[src/rtl/adc_avg_monitor.sv]
// Moving-average filter over the last 2**AVG_LOG2 ADC samples, with a
// sticky over-limit fault raised after OC_COUNT consecutive high codes.
module adc_avg_monitor #(
   parameter int              BITS      = 12,
   parameter int              AVG_LOG2  = 3,
   parameter logic [BITS-1:0] OC_THRESH = BITS'(3500),
   parameter int              OC_COUNT  = 4
) (
   input  logic            clk,
   input  logic            rst,
   input  logic [BITS-1:0] sample_in,
   input  logic            sample_valid,
   input  logic            clear_fault,
   output logic [BITS-1:0] avg_out,
   output logic            avg_valid,
   output logic            over_limit,
   output logic            filled
);

   localparam int N     = 32'd1 << AVG_LOG2;
   localparam int SUM_W = BITS + AVG_LOG2;
   localparam int CNT_W = $clog2(OC_COUNT + 1);

   typedef enum logic [0:0] {
      ST_FILL = 1'b0,
      ST_RUN  = 1'b1
   } state_t;

   state_t              state_r;
   state_t              state_next_s;
   logic [BITS-1:0]     sample_buf_r [N];
   logic [SUM_W-1:0]    sum_r;
   logic [SUM_W-1:0]    sum_next_s;
   logic [AVG_LOG2-1:0] wr_ptr_r;
   logic [AVG_LOG2-1:0] fill_cnt_r;
   logic [CNT_W-1:0]    oc_cnt_r;
   logic [CNT_W-1:0]    oc_cnt_next_s;
   logic                over_limit_next_s;
   logic                fill_done_s;
   logic                emit_s;
   logic                over_s;
   logic                reach_s;
   logic [BITS-1:0]     avg_out_r;
   logic                avg_valid_r;
   logic                over_limit_r;
   logic                filled_r;

   // Sum always equals the buffer contents, so subtracting the oldest entry cannot underflow.
   assign sum_next_s = sum_r + SUM_W'(sample_in) - SUM_W'(sample_buf_r[wr_ptr_r]);
   assign over_s     = (sample_in >= OC_THRESH);
   assign reach_s    = sample_valid && over_s && (oc_cnt_r == CNT_W'(OC_COUNT - 1));
   assign emit_s     = sample_valid && ((state_r == ST_RUN) || fill_done_s);

   // Fill/run sequencing: the Nth accepted sample completes the window.
   always_comb begin
      state_next_s = state_r;
      fill_done_s  = 1'b0;
      case (state_r)
         ST_FILL: begin
            if (sample_valid && (fill_cnt_r == AVG_LOG2'(N - 1))) begin
               state_next_s = ST_RUN;
               fill_done_s  = 1'b1;
            end else begin
               state_next_s = ST_FILL;
            end
         end
         ST_RUN:  state_next_s = ST_RUN;
         default: state_next_s = ST_FILL;
      endcase
   end

   // Consecutive over-threshold counter and fault flag; a completing sample beats clear_fault.
   always_comb begin
      oc_cnt_next_s     = oc_cnt_r;
      over_limit_next_s = over_limit_r;
      if (reach_s) begin
         oc_cnt_next_s     = CNT_W'(OC_COUNT);
         over_limit_next_s = 1'b1;
      end else if (clear_fault) begin
         oc_cnt_next_s     = (sample_valid && over_s) ? CNT_W'(1) : {CNT_W{1'b0}};
         over_limit_next_s = 1'b0;
      end else if (sample_valid) begin
         if (!over_s) begin
            oc_cnt_next_s = {CNT_W{1'b0}};
         end else if (oc_cnt_r == CNT_W'(OC_COUNT)) begin
            oc_cnt_next_s = oc_cnt_r;
         end else begin
            oc_cnt_next_s = oc_cnt_r + CNT_W'(1);
         end
      end else begin
         oc_cnt_next_s = oc_cnt_r;
      end
   end

   // State, sample window and registered outputs.
   always_ff @(posedge clk) begin
      if (rst) begin
         for (int i = 0; i < N; i++) begin
            sample_buf_r[i] <= {BITS{1'b0}};
         end
         sum_r        <= {SUM_W{1'b0}};
         wr_ptr_r     <= {AVG_LOG2{1'b0}};
         fill_cnt_r   <= {AVG_LOG2{1'b0}};
         oc_cnt_r     <= {CNT_W{1'b0}};
         state_r      <= ST_FILL;
         avg_out_r    <= {BITS{1'b0}};
         avg_valid_r  <= 1'b0;
         over_limit_r <= 1'b0;
         filled_r     <= 1'b0;
      end else begin
         if (sample_valid) begin
            sum_r                  <= sum_next_s;
            sample_buf_r[wr_ptr_r] <= sample_in;
            wr_ptr_r               <= wr_ptr_r + AVG_LOG2'(1);
         end
         if (sample_valid && (state_r == ST_FILL)) begin
            fill_cnt_r <= fill_cnt_r + AVG_LOG2'(1);
         end
         if (emit_s) begin
            avg_out_r <= BITS'(sum_next_s >> AVG_LOG2);
         end
         if (fill_done_s) begin
            filled_r <= 1'b1;
         end
         state_r      <= state_next_s;
         avg_valid_r  <= emit_s;
         oc_cnt_r     <= oc_cnt_next_s;
         over_limit_r <= over_limit_next_s;
      end
   end

   assign avg_out    = avg_out_r;
   assign avg_valid  = avg_valid_r;
   assign over_limit = over_limit_r;
   assign filled     = filled_r;

endmodule

[config.mk]
export PLATFORM = ihp-sg13g2
export DESIGN_NAME = adc_avg_monitor
export DESIGN_NICKNAME = d
export VERILOG_FILES = /design/src/rtl/adc_avg_monitor.sv
export SDC_FILE = /design/constraint.sdc
export NUM_CORES = 1
export LEC_CHECK = 0
export ABC_AREA = 1
export BUFFER_PORTS_ARGS = -buffer_cell sg13g2_buf_4
export CAP_MARGIN = 20
export CORE_MARGIN = 20
export CORE_UTILIZATION = 60
export DETAILED_ROUTE_END_ITERATION = 8
export GPL_TIMING_DRIVEN = 1
export HOLD_SLACK_MARGIN = 0.12
export PLACE_DENSITY = 0.9
export SETUP_SLACK_MARGIN = 0.02
export SKIP_LAST_GASP = 1
export SLEW_MARGIN = 5
export SYNTH_ARGS = -nofsm -noshare
export SYNTH_HDL_FRONTEND = slang
export SYNTH_SLANG_ARGS = --single-unit
[constraint.sdc]
create_clock -name clk -period 2.68 [get_ports clk]
set_input_delay 0.134 -clock clk [delete_from_list [all_inputs] [get_ports clk]]
set_output_delay 0.134 -clock clk [all_outputs]
set_load 0.02 [all_outputs]
Yosys cells after proc, flatten, opt, wreduce, memory -nomap -nowiden --
Memories as Yosys holds them, arrays and structs flattened. A register that Yosys moved wholly into a read port is not among the register bits. Index checks and enable logic that the tools add are counted.
Storage, ports and cells: register bits after elaboration 40, memory bits (writable) 96, bits of input ports 16, output and inout bits 15, word-level logic and storage cells 57, memories kept 1
Cells by class: add/subtract/negate cells 5, $lt $le $gt $ge 1, equality and inequality tests 5, muxes and demuxes 21, bitwise operators 1, reduce and logical (&&, ||, !) cells 13
Memories:
- sample_buf_r | words 8, bits a word 12, rd ports 1, clocked after Yosys merged registers in 1, write ports 8, RTL line 31 | logic [BITS-1:0] sample_buf_r [N];
Operators with widths (number):
- $mux 3 | 8
- $add 15x12->15 | 1
- $sub 15x12->15 | 1
- $ge 12x12->1 const B | 1
- $mux 12 | 1
- $reduce_or 12->1 | 1
- $mux 1 | 11
- $add 3x1->3 const B | 3
- $eq 3x3->1 const B | 2
- $logic_and 1x1->1 | 5
- $ne 4x4->1 const B | 1
- $reduce_and 2->1 | 2
- $reduce_bool 2->1 | 2
- $eq 3x2->1 const B | 1
- $ne 3x3->1 const B | 1
- $reduce_bool 3->1 | 1
- $pmux 1 s2 | 1
- $reduce_or 2->1 | 1
- $logic_or 1x1->1 | 1
- $not 1->1 | 1

Logic depth before layout (Yosys ltp) --
Gate-level depths: netlist of the first run.
depth after elaboration 6, depth in mapped cells 27

Worst setup path before layout of the first run --
No wires, ideal clock.
kind reg2reg, start point reg with a tool-made name, end point reg sum_r[14], arrival time 1.962 ns, path slack 0.600 ns, stages on the path, launching flop included 25, path buffers 1, period minus slack after synthesis 2.080 ns, cell sequence dfrbpq_1 buf_16 nor2_2 nand3b_1 nand3_1 nand2_2 xnor2_1 xnor2_1 xnor2_1 o21ai_1 nand2_2 nand2_2 nand2_2 nand2_2 nand3_1 nand3_1 nand3_1 nand2_2 nand2_2 nand2_2 nand2_1 nand3_1 nand2_2 nor2b_2 nor2b_2
RTL lines:
- end signal: assignment | RTL line 101 | sum_r <= {SUM_W{1'b0}};
- end signal: assignment | RTL line 112 | sum_r <= sum_next_s;
- end: declaration | RTL line 32 | logic [SUM_W-1:0] sum_r;

==> flow_metrics.env, run 1 <==
export IMPL_antenna_cells=0
export IMPL_endpoint_kind="register"
export IMPL_drtAntennaViolNets=0
export IMPL_synthCells=876
export IMPL_timing_final_crit_share=0.898
export IMPL_detail_route_first_pass_iterations=5
export IMPL_synth_cell_types=31
export IMPL_synthFlopType="dfrbpq_1"
export IMPL_clkTransAtPathRegs_ns=0.03
export IMPL_maxSlewViolCount=0
export IMPL_skew_ns=0.00821
export IMPL_worstPathRequired_ns=2.93
export IMPL_setup_ws_ns=0.274
export IMPL_die_w_um=189
export IMPL_min_period_ns=2.41
export IMPL_hold_violations=0
export IMPL_irDropWorstVdd_uv=5320
export IMPL_yosys_area_top_type_share=0.508
export IMPL_violations="max-fanout violations"
export IMPL_rsz0062_at_grt="false"
export IMPL_fmax_ghz=0.416
export IMPL_critical_path_startpoint_type="register"
export IMPL_grt_max_degree=17
export IMPL_synthTopCellsByArea="dfrbpq_1 51%, o21ai_1 10%, nand2_1 7.5%"
export IMPL_avgRoutedWirePerCell_um=22.8
export IMPL_drive_gt1_frac=0.110
export IMPL_hp_class="input port to register"
export IMPL_p_leak_nw=432
export IMPL_slew_headroom=0.804
export IMPL_pin_count=31
export IMPL_yosys_area_top_type="dfrbpq_1"
export IMPL_die_y_um=189
export IMPL_htreeDepth=5
export IMPL_worstMarginPinSlew_ns=0.491
export IMPL_clock_path_buffers=3
export IMPL_drv_fanout=1
export IMPL_syn_area_um2=13400
export IMPL_final_nets=1140
export IMPL_viasPerCell=5.77
export IMPL_antenna_found_initial=0
export IMPL_cellPowerDensity_nw_per_um2=389
export IMPL_clock_sinks=139
export IMPL_yosysMostFrequentCell="o21ai_1"
export IMPL_status="complete, but fails checks"
export IMPL_drtIter0Drc=501
export IMPL_syn_to_final_growth_pct=23.0
export IMPL_gp_congestion=0.478
export IMPL_setup_viol=0
export IMPL_yosysSeqAreaShare=0.508
export IMPL_avgSynthCellArea_um2=15.3
export IMPL_grt_usage=0.0980
export IMPL_crit_fanout=8
export IMPL_fin_setup_tns_ns=0
export IMPL_pre_cts_slack_ns=0.249
export IMPL_drv_cap=0
export IMPL_min_from="sample_in[2]"
export IMPL_insertion_delay_ns=0.37
export IMPL_synth_seq_cells=139
export IMPL_initial_utilization=0.627
export IMPL_cts_buffers=49
export IMPL_vias=6541
export IMPL_drcViolationCount=0
export IMPL_crit_arrival_ns=2.66
export IMPL_globalRouteOverflowTotal=0
export IMPL_wirelength_um=25900
export IMPL_worstSetupPathType="register to register"
export IMPL_tapCellCount=0
export IMPL_design_core_area_um2=21400
export IMPL_synthTopCellsByCount="152 x o21ai_1, 139 x dfrbpq_1, 139 x nand2_1"
export IMPL_cts_tree="built"
export IMPL_dp_hpwl_um=18600
export IMPL_root_buffer="buf_8"
export IMPL_row_count=38
export IMPL_port_buffers=30
export IMPL_ys_warn_count=1
export IMPL_die_area_um2=35900
export IMPL_grt_pass1_wl_um=41600
export IMPL_grt_pass1_vias=6498
[flip-flops by register name (all words and copies together) (netlist names), named ones only]
name / cells
sum_r: 15
sample_buf_r: 96
over_limit: 1
fill_cnt_r: 3
filled: 1
state_r: 1
wr_ptr_r: 3
avg_out: 12
avg_valid: 1
oc_cnt_r: 3
[area by class of cell]
| class | instances | area [µm²] |
|---|---|---|
| Timing Repair Buffer | 107 | 1100 |
| Fill cell | 850 | 4900 |
| Tie cell | 139 | 1010 |
| Clock inverter | 11 | 59.9 |
| Sequential cell | 139 | 6810 |
| Inverter | 70 | 406 |
| Clock buffer | 49 | 1500 |
| Multi-Input combinational cell | 618 | 5580 |
[stage by stage]
stage / utilization / cell area, µm² / instances / power [mW] / hold WS, ns
final: 0.771 / 16500 / 1133 / 6.41 / 0.188
after floorplan: - / 14400 / 1014 / 3.67 / 0.266
after detailed placement: 0.690 / 14800 / 1064 / 3.85 / 0.280
after CTS: 0.770 / 16500 / 1132 / 6.40 / 0.164
after global routing: 0.771 / 16500 / 1133 / 6.62 / 0.181
after global placement: 0.690 / 14800 / 1064 / 3.81 / 0.275
[report_power, final]
| group | internal (mW) | switching (mW) | total [mW] |
|---|---|---|---|
| Combinational | 0.324 | 0.546 | 0.870 |
| Clock | 1.78 | 0.766 | 2.55 |
| Sequential | 2.94 | 0.0530 | 3.00 |
[logic make-up after synthesis]
family,Yosys count,share of synthesized area
other cells,1,0.000542
compound gates,247,0.168
flops,139,0.508
xor+xnor,32,0.0347
simple gates,339,0.214
buf+inv,118,0.0744
[path summary, 6_finish.rpt]
| path | end | slack (ns) | cells after the start |
|---|---|---|---|
| max | avg_out[11]$_SDFFE_PP0P_ | 0.27 | 20 |
| min | sample_buf_r[3][2]$_SDFFCE_PN0P_ | 0.19 | 4 |
| max reg2reg | avg_out[11]$_SDFFE_PP0P_ | 0.27 | 20 |
| min reg2reg | sample_buf_r[1][6]$_SDFFCE_PN0P_ | 0.29 | 2 |
[cells in the final DEF (no fill, tap or decap), drive strengths merged]
cell type,count
nor3,4
o21ai,152
inv,81
tiehi,139
nand2b,50
nor2b,19
dlygate4sd3,8
a22oi,2
nor2,24
nor4,1
a21oi,93
xnor2,25
dfrbpq,139
nand3b,1
buf,148
nand2,162
nand3,73
and2,2
xor2,7
or2,3
[worst max-delay path: stages (launching register included)]
cell and delay [ns]:
dfrbpq_1 0.20, inv_4 0.05, buf_1 0.18, buf_1 0.22, buf_1 0.17, a21oi_1 0.06, o21ai_1 0.07, nand3_1 0.17
nand3_1 0.10, nor2b_1 0.13, xnor2_1 0.12, nor2_1 0.08, nor2b_1 0.14, nor2b_1 0.17, nand2_2 0.09, nand2_2 0.05
nand2_1 0.06, nand3_1 0.06, nand2_2 0.07, nor2b_2 0.06, nor2b_2 0.03
[layer usage]
| metal | track usage | up-vias | wire, µm | share of wire |
|---|---|---|---|---|
| Metal1 | - | 3376 | - | - |
| Metal2 | 0.267 | 2930 | 14400 | 0.56 |
| Metal3 | 0.138 | 235 | 10100 | 0.39 |
| Metal4 | 0.00260 | 0 | 1380 | 0.053 |
| Metal5 | 0 | - | 0 | 0 |
[what timing repair did]
item,CTS,global route
hold buffers,8,0
setup buffers,0,1
setup endpoints to repair,0,6
endpoints found under the hold margin,23,0
gates resized for setup,0,5
Power figures use the tool's default switching activity.
==> inputs of run 2 (changes only) <==
==> constraint.sdc (replaced) <==
create_clock -name clk -period 2.68 [get_ports clk]
set_input_delay 0.536 -clock clk [delete_from_list [all_inputs] [get_ports clk]]
set_output_delay 0.536 -clock clk [all_outputs]
set_load 0.02 [all_outputs]
==> flow_metrics.env, run 2 (synthesized netlist as in run 1, its figures left out) <==
export IMPL_violations="max-fanout violations"
export IMPL_clkTransAtPathRegs_ns=0.02
export IMPL_hp_class="register to register"
export IMPL_fmax_ghz=0.414
export IMPL_final_cell_mix="152 x o21ai_1, 139 x nand2_1, 139 x tiehi"
export IMPL_tapCellCount=0
export IMPL_critPathSlowestCell="dfrbpq_2"
export IMPL_antenna_cells=0
export IMPL_clock_path_buffers=3
export IMPL_root_buffer="buf_8"
export IMPL_grt_util_metal3=0.139
export IMPL_detail_route_first_pass_iterations=5
export IMPL_final_nets=1131
export IMPL_cp_common_cell="nand2_2"
export IMPL_cts_buffers=49
export IMPL_p_leak_nw=434
export IMPL_grt_max_degree=17
export IMPL_busiest_layer="Metal2"
export IMPL_cp_num_buf_inv=1
export IMPL_status="complete, but fails checks"
export IMPL_die_w_um=189
export IMPL_syn_to_final_growth_pct=21.9
export IMPL_crit_family="simple AND/OR/NAND/NOR gates"
export IMPL_fin_area_um2=16300
export IMPL_initial_utilization=0.627
export IMPL_insertion_delay_ns=0.37
export IMPL_crit_fanout=6
export IMPL_worstMarginPinSlew_ns=0.488
export IMPL_row_count=38
export IMPL_largest_register_ffs=96
export IMPL_max_stage_delay_ns=0.23
export IMPL_globalRouteOverflowTotal=0
export IMPL_final_common_cell="o21ai_1"
export IMPL_worstPathRequired_ns=2.94
export IMPL_irDropWorstVdd_uv=10200
export IMPL_critical_path_startpoint_type="register"
export IMPL_power_total_mw=6.42
export IMPL_crit_arrival_ns=2.67
export IMPL_min_period_ns=2.42
export IMPL_clock_sinks=139
export IMPL_holdPathStages=2
export IMPL_fill_cells=870
export IMPL_dp_hpwl_um=18600
export IMPL_htreeDepth=5
export IMPL_reg2reg_depth=24
export IMPL_cellPowerDensity_nw_per_um2=393
export IMPL_gp_congestion=0.478
export IMPL_avgRoutedWirePerCell_um=22.8
export IMPL_gr_usage_metal2=0.264
export IMPL_timing_final_crit_share=0.902
export IMPL_vias=6579
export IMPL_grt_pass1_vias=6529
export IMPL_die_y_um=189
export IMPL_design_core_area_um2=21400
export IMPL_hold_violations=0
export IMPL_drcViolationCount=0
export IMPL_skew_ns=0.00924
export IMPL_slew_headroom=0.805
export IMPL_cp_num_cells=24
export IMPL_worstSetupPathType="register to register"
export IMPL_setup_ws_ns=0.262
export IMPL_pre_cts_slack_ns=0.227
export IMPL_endpoint_kind="register"
export IMPL_use_metal4=0.00211
export IMPL_pin_count=31
export IMPL_fin_setup_tns_ns=0
export IMPL_drtIter0Drc=428
export IMPL_regMostFlops="sample_buf_r"
export IMPL_die_area_um2=35900
export IMPL_grt_pass1_wl_um=41400
export IMPL_drv_cap=0
export IMPL_rsz0062_at_grt="false"
export IMPL_drtAntennaViolNets=0
export IMPL_cts_tree="built"
export IMPL_crit_chain="buf_2 -> nand2_2 -> nand3_1 -> nand3_1 -> nand2_2 -> xnor2_1 -> xnor2_1 -> xnor2_1 -> o21ai_1 -> nand2_2 -> nand2_2 -> nand2_2 -> nand2_2 -> nand3_1 -> nand3_1 -> nand3_1 -> nand2_2 -> nand2_2 -> nand2_2 -> nand2_1 -> nand3_1 -> nand2_2 -> nor2b_2 -> nor2b_2"
export IMPL_drive_gt1_frac=0.113
export IMPL_placed_area_um2=14800
export IMPL_wirelength_um=25700
export IMPL_min_from="sample_buf_r[7][10]$_SDFFCE_PN0P_"
export IMPL_setup_viol=0
export IMPL_port_buffers=30
export IMPL_antenna_found_initial=0
export IMPL_grt_usage=0.0976
export IMPL_maxSlewViolCount=0
export IMPL_viasPerCell=5.85
export IMPL_drv_fanout=1
==> run 2: cell types whose count changed in the layout (fill, tap and decap cells not counted), sizes merged <==
| cell | change |
|---|---|
| dlygate4sd3 | -8 |
| buf | -1 |
==> run 2: layout make-up <==
cell class | count | area, µm² | share of cell area
flip-flops and latches | 139 | 6810 | 0.417
repair buffers | 98 | 958 | 0.0587
multi-input cells | 618 | 5580 | 0.342
clock buffers | 49 | 1500 | 0.0921
clock inverters | 11 | 59.9 | 0.00367
tie cells | 139 | 1010 | 0.0618
inverters | 70 | 406 | 0.0249
==> run 2: metal layers <==
metal / routed length [µm] / part of all wire / up-vias
Metal2: 14000 / 0.55 / 2991
Metal3: 10200 / 0.40 / 232
Metal4: 1380 / 0.054 / 6
Metal5: 18 / 0.00070 / -
Metal1: - / - / 3350
==> run 2: final timing paths <==
kind                                                          end  slack (ns)
worst min-delay path            sample_buf_r[7][10]$_SDFFCE_PN0P_        0.29
worst max-delay path                       sum_r[14]$_SDFFE_PP0P_        0.26
worst min register to register  sample_buf_r[7][10]$_SDFFCE_PN0P_        0.29
worst max register to register             sum_r[14]$_SDFFE_PP0P_        0.26
==> run 2: repair_timing <==
item | in CTS | in global routing
setup endpoints to repair | 0 | 9
hold buffers | 0 | 0
resized for setup | 0 | 5
setup buffers | 0 | 1
==> run 2: worst register-to-register path, stage by stage, from the launching register on <==
cell and delay [ns]:
dfrbpq_2 0.23, buf_2 0.13, nand2_2 0.06, nand3_1 0.06, nand3_1 0.16, nand2_2 0.07
xnor2_1 0.14, xnor2_1 0.14, xnor2_1 0.14, o21ai_1 0.17, nand2_2 0.07, nand2_2 0.05
nand2_2 0.06, nand2_2 0.05, nand3_1 0.10, nand3_1 0.08, nand3_1 0.10, nand2_2 0.06
nand2_2 0.07, nand2_2 0.06, nand2_1 0.06, nand3_1 0.05, nand2_2 0.07, nor2b_2 0.06
nor2b_2 0.03
==> run 2: report_power, final <==
part / internal, mW / switching, mW / total, mW
registers: 2.94 / 0.0552 / 3.00
logic: 0.317 / 0.572 / 0.890
clock network: 1.78 / 0.753 / 2.53
==> run 2: through the flow <==
stage               hold WS (ns)  utilization  cells
floorplan                  0.266            -   1014
global placement           0.274        0.690   1063
detailed placement         0.279        0.690   1063
CTS                        0.288        0.763   1123
global route               0.299        0.764   1124
finish                     0.288        0.764   1124
